[src/rtl/spi_master_sched.sv]
// SPI master sequencer: arbitrates two requesters round-robin and services slave
// interrupts (higher priority) on a single-slave SPI bus. Frames are never preempted.
module spi_master_sched #(
  parameter int unsigned CLK_DIV = 4,
  parameter int unsigned DW      = 8
) (
  input  logic          clk,
  input  logic          rst,
  input  logic [1:0]    req,
  input  logic [1:0]    req_rw,
  input  logic [DW-1:0] req_wdata0,
  input  logic [DW-1:0] req_wdata1,
  output logic [1:0]    gnt,
  output logic [1:0]    done,
  output logic [DW-1:0] rdata,
  output logic          busy,
  output logic          irq_valid,
  output logic [DW-1:0] irq_addr,
  output logic          sclk,
  output logic          cs,
  output logic          mosi,
  input  logic          miso,
  input  logic          intr_in
);

  localparam int unsigned PerLen = 2 * CLK_DIV;
  localparam int unsigned PhW    = $clog2(PerLen);
  localparam int unsigned BitW   = $clog2(DW);
  localparam logic [PhW-1:0]  PhLast  = PhW'(PerLen - 1);
  localparam logic [PhW-1:0]  PhRise  = PhW'(CLK_DIV);
  localparam logic [BitW-1:0] BitLast = BitW'(DW - 1);

  typedef enum logic [2:0] {
    StIdle, StSetup, StOp, StData, StTail, StDone, StIrq, StIrqDone
  } state_e;

  state_e          state_q, state_d;
  logic [PhW-1:0]  ph_q, ph_d;
  logic [BitW-1:0] bit_q, bit_d;
  logic [DW-1:0]   shift_q, shift_d;
  logic [DW-1:0]   wdata_q, wdata_d;
  logic [DW-1:0]   rdata_q, rdata_d;
  logic [DW-1:0]   irq_addr_q, irq_addr_d;
  logic            rw_q, rw_d;
  logic            id_q, id_d;
  logic            rr_q, rr_d;
  logic            intr_s1_q, intr_s2_q;
  logic            win, period_end, counting, miso_bit;

  always_ff @(posedge clk or posedge rst) begin
    if (rst) begin
      state_q    <= StIdle;
      ph_q       <= '0;
      bit_q      <= '0;
      shift_q    <= '0;
      wdata_q    <= '0;
      rdata_q    <= '0;
      irq_addr_q <= '0;
      rw_q       <= 1'b0;
      id_q       <= 1'b0;
      rr_q       <= 1'b0;
      intr_s1_q  <= 1'b0;
      intr_s2_q  <= 1'b0;
    end else begin
      state_q    <= state_d;
      ph_q       <= ph_d;
      bit_q      <= bit_d;
      shift_q    <= shift_d;
      wdata_q    <= wdata_d;
      rdata_q    <= rdata_d;
      irq_addr_q <= irq_addr_d;
      rw_q       <= rw_d;
      id_q       <= id_d;
      rr_q       <= rr_d;
      intr_s1_q  <= intr_in;
      intr_s2_q  <= intr_s1_q;
    end
  end

  // X/Z on miso falls into the else branch and is stored as 0.
  always_comb begin
    miso_bit = 1'b0;
    if (miso == 1'b1) miso_bit = 1'b1;
  end

  assign counting   = state_q inside {StSetup, StOp, StData, StTail, StIrq};
  assign period_end = (ph_q == PhLast);
  // rr_q names the requester that wins a tie.
  assign win        = (req == 2'b11) ? rr_q : req[1];

  always_comb begin
    state_d    = state_q;
    bit_d      = bit_q;
    shift_d    = shift_q;
    wdata_d    = wdata_q;
    rdata_d    = rdata_q;
    irq_addr_d = irq_addr_q;
    rw_d       = rw_q;
    id_d       = id_q;
    rr_d       = rr_q;
    gnt        = 2'b00;
    done       = 2'b00;
    irq_valid  = 1'b0;
    ph_d       = (counting && !period_end) ? ph_q + 1'b1 : '0;

    unique case (state_q)
      StIdle: begin
        bit_d = '0;
        if (intr_s2_q) begin
          state_d = StIrq;
        end else if (req != 2'b00) begin
          gnt     = win ? 2'b10 : 2'b01;
          id_d    = win;
          rr_d    = ~win;
          rw_d    = req_rw[win];
          wdata_d = win ? req_wdata1 : req_wdata0;
          shift_d = '0;
          state_d = StSetup;
        end
      end
      StSetup: if (period_end) state_d = StOp;
      StOp:    if (period_end) state_d = StData;
      StData: begin
        if (period_end) begin
          if (bit_q == BitLast) begin
            bit_d   = '0;
            state_d = StTail;
          end else begin
            bit_d = bit_q + 1'b1;
          end
        end
      end
      StTail: begin
        if (period_end) begin
          state_d = StDone;
          if (!rw_q) rdata_d = shift_q;
        end
      end
      StDone: begin
        done    = id_q ? 2'b10 : 2'b01;
        state_d = StIdle;
      end
      StIrq: begin
        if (period_end) begin
          if (bit_q == BitLast) begin
            bit_d      = '0;
            irq_addr_d = shift_q;
            state_d    = StIrqDone;
          end else begin
            bit_d = bit_q + 1'b1;
          end
        end
      end
      StIrqDone: begin
        irq_valid = 1'b1;
        state_d   = StIdle;
      end
      default: state_d = StIdle;
    endcase

    if ((((state_q == StData) && !rw_q) || (state_q == StIrq)) && (ph_q == PhRise)) begin
      shift_d[bit_q] = miso_bit;
    end
  end

  always_comb begin
    mosi = 1'b0;
    if (state_q == StOp) mosi = rw_q;
    else if (state_q == StData) mosi = rw_q & wdata_q[bit_q];
  end

  assign busy     = (state_q != StIdle);
  assign cs       = state_q inside {StSetup, StOp, StData, StTail};
  assign sclk     = counting && (ph_q >= PhRise);
  assign rdata    = rdata_q;
  assign irq_addr = irq_addr_q;

endmodule

[config.mk]
export PLATFORM = ihp-sg13g2
export DESIGN_NAME = spi_master_sched
export DESIGN_NICKNAME = d
export VERILOG_FILES = /design/src/rtl/spi_master_sched.sv
export SDC_FILE = /design/constraint.sdc
export NUM_CORES = 1
export LEC_CHECK = 0
export BUFFER_PORTS_ARGS = -buffer_cell sg13g2_buf_2
export CAP_MARGIN = 40
export CORE_UTILIZATION = 31
export CTS_BUF_LIST = sg13g2_buf_8
export CTS_CLUSTER_SIZE = 4
export DETAILED_ROUTE_END_ITERATION = 8
export GPL_ROUTABILITY_DRIVEN = 1
export HOLD_SLACK_MARGIN = 0.02
export PLACE_DENSITY = 0.61
export SLEW_MARGIN = 20
export SYNTH_ARGS = -nofsm -noshare
export SYNTH_HDL_FRONTEND = slang
export SYNTH_SLANG_ARGS = --single-unit
[constraint.sdc]
create_clock -name clk -period 1.5 [get_ports clk]
set_clock_uncertainty 0.2 [all_clocks]
set_input_delay 0 -clock clk [delete_from_list [all_inputs] [get_ports clk]]
set_output_delay 0 -clock clk [all_outputs]
set_load 0.005 [all_outputs]
Word level (Yosys, flattened, before mapping) --
Cells that the tools add are included.
Storage, ports and cells: flip-flop bits (word level) 46, output and inout bits 25, input bits 24, logic and storage cells 100
Cells by class: muxes and demuxes 37, reduce and logical (&&, ||, !) cells 21, equality and inequality tests 20, bitwise operators 4, $lt $le $gt $ge 4, add/sub/neg operators 2
Operators by type and width (number):
- 2-to-1 mux 8 bit | 5
- 2-to-1 mux 3 bit | 12
- == test 3 bit (second input constant) | 7
- one-hot mux 3 bit (7 select lines) | 1
- 2-to-1 mux 2 bit | 6
- != test 2 bit (second input constant) | 6
- 2-to-1 mux 1 bit | 9
- AND reduction 3 bit | 3
- bitwise mux 8 bit | 1
- AND reduction 8 bit | 1
- adder 3 x 1 -> 3 bit (second input constant) | 2
- == test 3 x 2 -> 1 bit (second input constant) | 2
- one-hot mux 3 bit (2 select lines) | 1
- logical AND 1 bit | 5
- nonzero test 5 bit | 1
- < comparator 3 x 4 -> 1 bit (second input constant) | 1
- != test 2 x 1 -> 1 bit (second input constant) | 2
- nonzero test 2 bit | 2
- nonzero test 4 bit | 1
- OR reduction 2 bit | 2
- binary-select mux 1 bit (select 3 bit) | 1
- demux 1 bit (select 3 bit) | 1
- == test 3 x 1 -> 1 bit (second input constant) | 1
- greater-or-equal comparator 3 x 1 -> 1 bit (second input constant) | 1
- 11 further kinds | 14

Depth between registers and ports, before layout --
Gate-level depths: netlist of the first run.
depth in word-level cells 6, gate-level depth with buffers 6, mapped depth without buffers 4

Worst setup path before layout of the first run --
OpenSTA, ideal clock, no wires.
kind reg2reg, start register ph_q[0], end register irq_addr_q[0], in the netlist irq_addr[0], library setup time 0.122 ns, clock period less this slack 1.266 ns, arrival 0.944 ns, stages on the path, launching flop included 5, required time 1.178 ns, buffers on the path 0, path slack 0.234 ns, path through dfrbpq_1 > and3_2 > nand3_1 > nor2_2 > mux2_1
On the way: longest elaborated chain between the ends 2
Ends and longest elaborated chain:
- start, declared | line 38 | logic [PhW-1:0] ph_q, ph_d;
- start signal, assigned | line 66 | ph_q <= ph_d;
- == test 3 bit | line 87 | assign period_end = (ph_q == PhLast);
- AND reduction 3 bit (no line)
- end signal, assigned | line 71 | irq_addr_q <= irq_addr_d;
- end, declared | line 43 | logic [DW-1:0] irq_addr_q, irq_addr_d;
Every way passes these cells. A chain may end at the register's enable or synchronous reset.

Worst setup path after layout of the first run --
start register rr_q, end register wdata_q[2]
On the way: longest elaborated chain between the ends 2
Ends and longest elaborated chain:
- start, declared | line 46 | logic rr_q, rr_d;
- start signal, assigned | line 74 | rr_q <= rr_d;
- 2-to-1 mux 1 bit | line 89 | assign win = (req == 2'b11) ? rr_q : req[1];
- 2-to-1 mux 8 bit | line 116 | wdata_d = win ? req_wdata1 : req_wdata0;
- end signal, assigned | line 69 | wdata_q <= wdata_d;
- end, declared | line 41 | logic [DW-1:0] wdata_q, wdata_d;
Every way passes these cells.

==> impl_metrics.tcl, run 1 <==
set metrics [dict create \
    ant_nets 0 \
    start_util_pct 31.7 \
    antenna_found_initial 0 \
    pre_cts_slack_ps 102 \
    cp_max_fo 8 \
    crit_path_start_kind "register" \
    dp_cells 266 \
    synth_warnings 1 \
    vias 1765 \
    grt_pass1_wl_um 12000 \
    layout-drive-gt1-share_pct 22.4 \
    endpoint_kind "register" \
    max_cap_violations 0 \
    io_pins 49 \
    synth_area_leader_cell "dfrbpq_1" \
    grt_pass1_vias 1911 \
    avgSynthCellArea_um2 20.0 \
    ys_seq_elements 46 \
    drv_slew 0 \
    use_metal3_pct 8.02 \
    clk_latency_ps 170 \
    via_per_inst 5.83 \
    dp_hpwl_um 5620 \
    synth_xor_area_share_pct 1.05 \
    utilization_pct 40.3 \
    setup_viol 0 \
    port_buffers 48 \
    die_area_mm2 0.0226 \
    seq_area_frac_synth_pct 54.6 \
    drv_fanout 0 \
    antenna_cells 0 \
    track_usage_pct 4.79 \
    cts_tree "done" \
    fmax_mhz 725 \
    path_clk_slew_ps 30 \
    cts_resized 0 \
    crit_chain "nand2b_1, nand2_2, mux2_1, dlygate4sd3_1, mux2_1" \
    cp_num_buf_inv 1 \
    finalCriticalPeriod_ps 1380 \
    synth_comb_area_leader "simple AND/OR/NAND/NOR gates" \
    postSynthCellCount 206 \
    root_buffer "buf_8" \
    max_stage_delay_ps 380 \
    syn-num-nets 230 \
    crit_family "buffers and inverters" \
    finalSetupTns_ps 0 \
    final_nets 327 \
    fill_cells 798 \
    slowest_stage "dlygate4sd3_1" \
    multi_input_area_mm2 0.00171 \
    instances_no_fill 303 \
    crit_arrival_ps 1230 \
    clkSinkCount 46 \
    areaGrowthSynthToFinish_pct 27.1 \
    num_rows 30 \
    criticalPathCategory "register to register" \
    relSlewSlack_pct 89.2 \
    tightest_slew_ps 271 \
    htreeDepth 3 \
    dr.pass1.iters 5 \
    cp.required_ps 1360 \
    ys.flop_type "dfrbpq_1" \
    muxShareOfSynthArea_pct 16.7 \
    rsz0062_at_grt "false" \
    crit_top_cell "mux2_1" \
    grt_remaining_overflow 0 \
    synth_compound_area_share_pct 4.88 \
    drc_errors 0 \
    min_path_type "input port to register" \
    synth.distinct_cells 31 \
    cts_buffer_depth 2 \
    die_w_um 150 \
    drt-wirelength-per-cell_um 24.7 \
    drt_first_iter_violations 111 \
    worst_slack_ps 121 \
    place.gp.congestion 0.505 \
    grt_start_max_net_pins 9 \
    drt-total-wl_um 7490 \
    peakVddDrop_v 0.00650 \
    finalCritPeriodShare_pct 91.9 \
    powerDensity_mw_per_mm2 491 \
    ff_latch_area_mm2 0.00225 \
    hold_viol 0 \
    yosysTopAreaCellShare_pct 54.6 \
    use_metal2_pct 11.5 \
    synthTopCellsByArea "dfrbpq_1 (55%), mux2_1 (17%), nand3_1 (2.9%)" \
    synthSimpleGateAreaFrac_pct 18.8 \
    die_h_um 150 \
    grt.metal4_usage_pct 0 \
    core_mm2 0.0130 \
    status "completed" \
    netlist_area_mm2 0.00413 \
    p_leak_nw 518 \
    numCtsBuffers 9 \
    taps 0 \
    grt.busiest_layer "Metal2" \
]
==> cell usage after synthesis, types with 2 or more instances <==
| cell type | instances |
|---|---|
| nand4_1 | 6 |
| nand3b_1 | 3 |
| buf_2 | 2 |
| nand2b_1 | 6 |
| or2_1 | 2 |
| nor3_1 | 4 |
| a221oi_1 | 4 |
| nand3_1 | 13 |
| o21ai_1 | 7 |
| dfrbpq_1 | 46 |
| and3_1 | 3 |
| and2_1 | 2 |
| nor4_1 | 2 |
| mux2_1 | 38 |
| buf_8 | 3 |
| a21oi_1 | 5 |
| buf_1 | 6 |
| nor2b_1 | 11 |
| nor2_1 | 15 |
| nand2_1 | 9 |
| inv_1 | 6 |
| xnor2_1 | 2 |
| and4_1 | 2 |
| a22oi_1 | 2 |
==> worst paths after layout <==
check,startpoint,endpoint,slack (ps),cells after the start
setup reg to reg,rr_q,wdata_q[2],120,5
hold reg to reg,rr_q,rr_q,100,2
hold / removal,req[0],state_q[0],40,5
max in group asynchronous,rst,intr_s1_q,370,5
setup / recovery,rr_q,wdata_q[2],120,5
min in group asynchronous,rst,irq_addr[5],340,3
==> worst register-to-register path, stage by stage (launching register included) <==
cell           delay [ps]
dfrbpq_1              170
nand2b_1              100
nand2_2               110
mux2_1                190
dlygate4sd3_1         380
mux2_1                110
==> metrics by stage <==
stage	hold slack (ps)	power, mW	cell area [um^2]
floorplan	-168	1.76	4130
detailed placement	-109	1.80	4610
global route	76.8	2.66	5250
CTS	24.7	2.59	5210
finish	37.3	2.57	5250
global placement	-108	1.80	4610
==> final cells by class <==
class | count | area share, %
flip-flops and latches | 46 | 43.0
inverters | 6 | 0.623
multi-input cells | 143 | 32.6
clock buffers | 9 | 4.05
repair buffers | 97 | 19.6
clock inverters | 2 | 0.208
==> layer usage <==
metal | up-vias | wire, um | share of wire (%)
Metal2 | 782 | 3820 | 51
Metal1 | 961 | - | -
Metal3 | 22 | 3550 | 47
Metal5 | - | 0 | 0
Metal4 | 0 | 122 | 1.6
==> flip-flops by register name (all words and copies together), names as in the netlist, 3 cells and up <==
| register | flops |
|---|---|
| shift_q | 8 |
| irq_addr | 8 |
| ph_q | 3 |
| bit_q | 3 |
| state_q | 3 |
| wdata_q | 8 |
| rdata | 8 |
==> cells in the final DEF, fill, tap and decap left out, drive strengths merged, types with 2 or more instances in the layout <==
cell / synthesis / final
nor2: 16 / 16
nand2: 10 / 10
o21ai: 7 / 7
mux2: 38 / 38
and4: 2 / 2
a21oi: 5 / 5
a221oi: 4 / 4
xnor2: 2 / 2
inv: 6 / 8
and3: 4 / 4
nand3b: 3 / 3
nand3: 13 / 13
nor2b: 11 / 11
buf: 11 / 83
dfrbpq: 46 / 46
dlygate4sd3: 0 / 23
nor3: 5 / 5
a22oi: 2 / 2
nand2b: 6 / 6
nand4: 6 / 6
and2: 2 / 2
or2: 2 / 2
nor4: 2 / 2
==> power breakdown <==
part	internal, mW	total (mW)	switching (mW)
Combinational	0.0907	0.138	0.0470
Sequential	1.67	1.69	0.0152
Clock	0.445	0.747	0.302
Total	2.21	2.57	0.365
==> timing repair <==
item                       in CTS  in global routing
setup endpoints to repair       0                  6
hold buffers                   23                  0
hold endpoints to repair       24                  0
setup buffers                   0                  3
==> cells by family after synthesis <==
group / after synthesis
AOI/OAI and AO/OA: 19
xor gates and xnor gates: 3
buffers and inverters: 17
DFF: 46
muxes: 38
and+or+nand+nor: 83
Note: power is estimated with default switching activity, not from simulation.
==> inputs of run 2 (changes only) <==
- ABC_AREA: not set -> 1
- CORE_UTILIZATION: 31 -> 57
- PLACE_DENSITY: 0.61 -> 0.94
==> run 2 against run 1 <==
Compared with the run above:
- wire length rose by 5.6%
- global-route usage rose by 2.9 points
- via count rose by 22%
- worst hold slack gained 45 ps
- worst setup slack better by 18 ps
- die area down 35%
- register-to-register slack better by 20 ps
- area after synthesis increased by 3.3%
- sequential cell count stayed put
- cell area grew 1.3%
- combinational power grew to 5.5 times the previous value
- total power rose by 38%
==> impl_metrics.tcl, run 2 <==
set metrics [dict create \
    status "completed" \
    cp_max_fo 7 \
    place.gp.congestion 0.556 \
    avgSynthCellArea_um2 15.3 \
    wl_metal4_um 429 \
    drc_errors 0 \
    vias 2151 \
    fmax_mhz 735 \
    synthTopCellsByArea "dfrbpq_1 (53%), nand2_1 (11%), o21ai_1 (5.7%)" \
    drv_slew 0 \
    ys_seq_elements 46 \
    peakVddDrop_v 0.00570 \
    powerDensity_mw_per_mm2 668 \
    finalSetupTns_ps 0 \
    max_cap_violations 0 \
    netlist_area_mm2 0.00427 \
    criticalPathCategory "register to primary output" \
    metal3_length_um 3360 \
    core_mm2 0.00715 \
    clk_latency_ps 170 \
    antenna_cells 0 \
    top_layer "Metal5" \
    seq_area_frac_synth_pct 52.8 \
    postSynthCellCount 278 \
    dr.pass1.iters 4 \
    die_w_um 122 \
    cts_setup_buffers 0 \
    via_per_inst 5.78 \
    endpoint_kind "primary output" \
    final_area_mm2 0.00532 \
    areaGrowthSynthToFinish_pct 24.6 \
    crit_path_start_kind "register" \
    synthTopCellsByCount "nand2_1 (67), dfrbpq_1 (46), inv_1 (28), o21ai_1 (27), nand3_1 (20)" \
    setup_viol 0 \
    port_buffers 48 \
    synth_warnings 1 \
    slowest_stage "dfrbpq_1" \
    grt_pass1_vias 2001 \
    placed_cell_area_mm2 0.00470 \
    min_path_type "input port to register" \
    grt_pass1_wl_um 12400 \
    cp.required_ps 1300 \
    cts_buffer_depth 2 \
    tightest_slew_ps 274 \
    crit_top_cell "nor2_1" \
    num_rows 22 \
    dp_hpwl_um 5620 \
    syn-num-nets 302 \
    finalCriticalPeriod_ps 1360 \
    cts_tree "done" \
    io_pins 49 \
    taps 0 \
    final_nets 396 \
    synth_area_leader_cell "dfrbpq_1" \
    grt_start_max_net_pins 9 \
    htreeDepth 3 \
    antenna_found_initial 0 \
    synth.distinct_cells 27 \
    drt_first_iter_violations 126 \
    drv_fanout 0 \
    relSlewSlack_pct 89.1 \
    drt-wirelength-per-cell_um 21.3 \
    rsz0062_at_grt "false" \
    wl_metal2_um 4120 \
    path_clk_slew_ps 30 \
    finalCritPeriodShare_pct 90.7 \
    layout_common_cells "nand2_1 (67), buf_2 (51), dfrbpq_1 (46)" \
    clkSinkCount 46 \
    layout-drive-gt1-share_pct 22.8 \
    yosysTopAreaCellShare_pct 52.8 \
    root_buffer "buf_8" \
    ant_nets 0 \
    grt_remaining_overflow 0 \
    hold_viol 0 \
    die_area_mm2 0.0148 \
    mostFrequentLayoutCell "nand2_1" \
    numCtsBuffers 9 \
    utilization_pct 74.4 \
    ys.flop_type "dfrbpq_1" \
    track_usage_pct 7.66 \
    yosys.cell_count.top_type "nand2_1" \
    reg2regPathDepth 8 \
    crit_chain "inv_2, buf_1, nor3_2, nand2_1, nand3_1, nor2_1, nor2_1, buf_2" \
    die_h_um 122 \
    crit_arrival_ps 1160 \
    whs_path_depth 5 \
    start_util_pct 59.7 \
    max_stage_delay_ps 250 \
    p_leak_nw 153 \
    drt-total-wl_um 7910 \
]
run 2: cell families (layout without fill, tap and decap cells):
| kind of cell | after synthesis | after routing | share of synthesized area [%] |
|---|---|---|---|
| AND/OR/NAND/NOR | 142 | 142 | 27.9 |
| AO/OA/AOI/OAI | 47 | 47 | 10.6 |
| flip-flops | 46 | 46 | 52.8 |
| XOR/XNOR | 1 | 1 | 0.340 |
| buffers and inverters | 42 | 136 | 8.34 |
run 2: final timing paths:
path,from,end,slack [ps]
max,bit_q[0],mosi,140
min,req[0],id_q,80
max reg2reg,state_q[0],wdata_q[5],140
min reg2reg,rdata[1],rdata[1],90
max in group asynchronous,rst,intr_s2_q,340
min in group asynchronous,rst,irq_addr[6],340
run 2: layout make-up:
type / count / area, um^2
repair buffers: 92 / 976
flip-flops and latches: 46 / 2250
clock inverters: 2 / 10.9
inverters: 33 / 189
multi-input cells: 190 / 1670
fillers: 308 / 1830
clock buffers: 9 / 212
run 2: what timing repair did:
item	in CTS	in global routing
hold buffers	23	0
hold endpoints to repair	22	0
endpoints found under the setup margin	0	1
resized for setup	0	3
run 2: critical path: cells and delay by family (launching register included):
kind                   cells  cell delay, ps
and+or+nand+nor            5             400
buffers and inverters      3             340
DFF                        1             250
run 2: stage by stage:
| step | instances | setup WS, ps | total power [mW] | hold WS [ps] |
|---|---|---|---|---|
| after floorplan | 278 | 289 | 2.64 | -168 |
| after global placement | 338 | 182 | 2.76 | -109 |
| after detailed placement | 338 | 178 | 2.79 | -108 |
| after CTS | 372 | 57.0 | 3.56 | 63.7 |
| after global routing | 372 | 13.1 | 3.72 | 83.7 |
| final | 372 | 139 | 3.55 | 82.1 |
run 2: power breakdown:
| group | switching [mW] | internal [mW] |
|---|---|---|
| clock | 0.282 | 0.444 |
| combinational | 0.432 | 0.322 |
| sequential | 0.0996 | 1.97 |
| total | 0.814 | 2.74 |
run 2: routing by layer:
layer	GRT usage, %	up-vias
Metal4	0.614	2
Metal5	0	-
Metal3	11.4	75
Metal1	-	1127
Metal2	19.7	947
==> inputs of run 3 (changes only) <==
- clock period: 1.5 -> 1.35 ns (I/O delays scaled with it)
==> run 3 against run 2 <==
Compared with the run above:
- wire length rose by 11%
- critical path depth did not move
- clock-buffer cell count did not move
- non-clock buffer count rose by 21
- via count rose by 4.6%
- critical path type is now register to register
- clock power rose by 12%
- die area did not move
- sequential power rose by 12%
- cell area rose by 4.2%
==> impl_metrics.tcl, run 3 (synthesis results as in run 2) <==
set metrics [dict create \
    tightest_slew_ps 222 \
    num_rows 22 \
    rsz0062_at_grt "true" \
    wl_metal2_um 4710 \
    clk_latency_ps 170 \
    crit_arrival_ps 1160 \
    grt_pass1_vias 2171 \
    htreeDepth 3 \
    crit_path_start_kind "register" \
    track_usage_pct 8.37 \
    via_per_inst 5.73 \
    taps 0 \
    drt_first_iter_violations 180 \
    drt-total-wl_um 8800 \
    drv_fanout 0 \
    metal3_length_um 3510 \
    ant_nets 0 \
    hold_ws_ps 72.3 \
    die_area_mm2 0.0148 \
    die_w_um 122 \
    wl_metal4_um 577 \
    status "completed" \
    criticalPathCategory "register to register" \
    setup_viol 0 \
    top_layer "Metal4" \
    clkSinkCount 46 \
    grt_pass1_wl_um 13500 \
    cts_buffer_depth 2 \
    start_util_pct 59.7 \
    finalCritPeriodShare_pct 96.9 \
    layout_common_cells "nand2_1 (66), buf_2 (56), dfrbpq_1 (43)" \
    min_path_type "input port to register" \
    powerDensity_mw_per_mm2 724 \
    mostFrequentLayoutCell "nand2_1" \
    io_pins 49 \
    drv_slew 0 \
    die_h_um 122 \
    grt_start_max_net_pins 9 \
    p_leak_nw 144 \
    fmax_mhz 765 \
    relSlewSlack_pct 91.2 \
    numCtsBuffers 9 \
    areaGrowthSynthToFinish_pct 29.9 \
    path_clk_slew_ps 30 \
    core_mm2 0.00715 \
    final_nets 417 \
    place.gp.congestion 0.554 \
    layout-drive-gt1-share_pct 25.4 \
    port_buffers 48 \
    root_buffer "buf_8" \
    max_cap_violations 0 \
    antenna_cells 0 \
    peakVddDrop_v 0.0121 \
    dr.pass1.iters 4 \
    hold_viol 0 \
    drt-wirelength-per-cell_um 22.4 \
    cts_tree "done" \
    cp.required_ps 1200 \
    power_mw 4.01 \
    cp_max_fo 5 \
    dp_hpwl_um 5950 \
    vias 2250 \
    antenna_found_initial 0 \
    finalCriticalPeriod_ps 1310 \
    drc_errors 0 \
    endpoint_kind "register" \
    grt_remaining_overflow 0 \
]
==> run 3: changes by cell type in the layout (fill, tap and decap cells not counted), sizes merged <==
cell | before | now
buf | 78 | 99
==> run 3: power breakdown <==
group	internal, mW	switching (mW)
Sequential	2.20	0.117
Combinational	0.384	0.497
Clock	0.493	0.322
==> run 3: area by class of cell <==
| cell class | instances | area [um^2] |
|---|---|---|
| clock inverters | 2 | 10.9 |
| clock buffers | 9 | 212 |
| fillers | 287 | 1600 |
| repair buffers | 113 | 1180 |
| flip-flops and latches | 46 | 2260 |
| inverters | 33 | 198 |
| multi-input cells | 190 | 1690 |
==> run 3: layer usage <==
metal	GRT usage, %	vias up
Metal5	0	-
Metal4	0.258	0
Metal3	11.8	92
Metal2	22.8	989
Metal1	-	1169
==> run 3: metrics by stage <==
stage                     utilization (%)  setup WS, ps  cell area, um^2  instances  TNS (ps)
final                                77.6          42.1             5540        393         0
after global routing                 77.6         -78.0             5540        393      -245
after CTS                            75.7          1.68             5410        383         0
after detailed placement             67.2          22.6             4800        350         0
after global placement               67.2          88.9             4800        350         0
after floorplan                         -           139             4270        278         0
==> run 3: path summary, 6_finish.rpt <==
kind	endpoint	slack [ps]	startpoint	cells past startpoint
worst max-delay path	shift_q[6]	40	state_q[2]	8
worst min-delay path	id_q	70	req[0]	5
worst max register to register	shift_q[6]	40	state_q[2]	8
worst min register to register	rdata[5]	90	rdata[5]	2
max in group asynchronous	bit_q[2]	250	rst	5
min in group asynchronous	state_q[1]	380	rst	3
==> run 3: critical path, cell delays in order (launching register included) <==
cell and delay, ps:
dfrbpq_1 250, nand3_1 190, buf_2 140, nand2_2 50, nand2_2 50, buf_1 90, nor2_2 60, nand3_1 110
nand2_1 50
==> run 3: timing repair <==
action	in CTS	in global routing
setup endpoints to repair	1	41
setup buffers	0	10
resized for setup	2	13
pin swaps	0	4
hold buffers	23	0
hold endpoints to repair	24	0
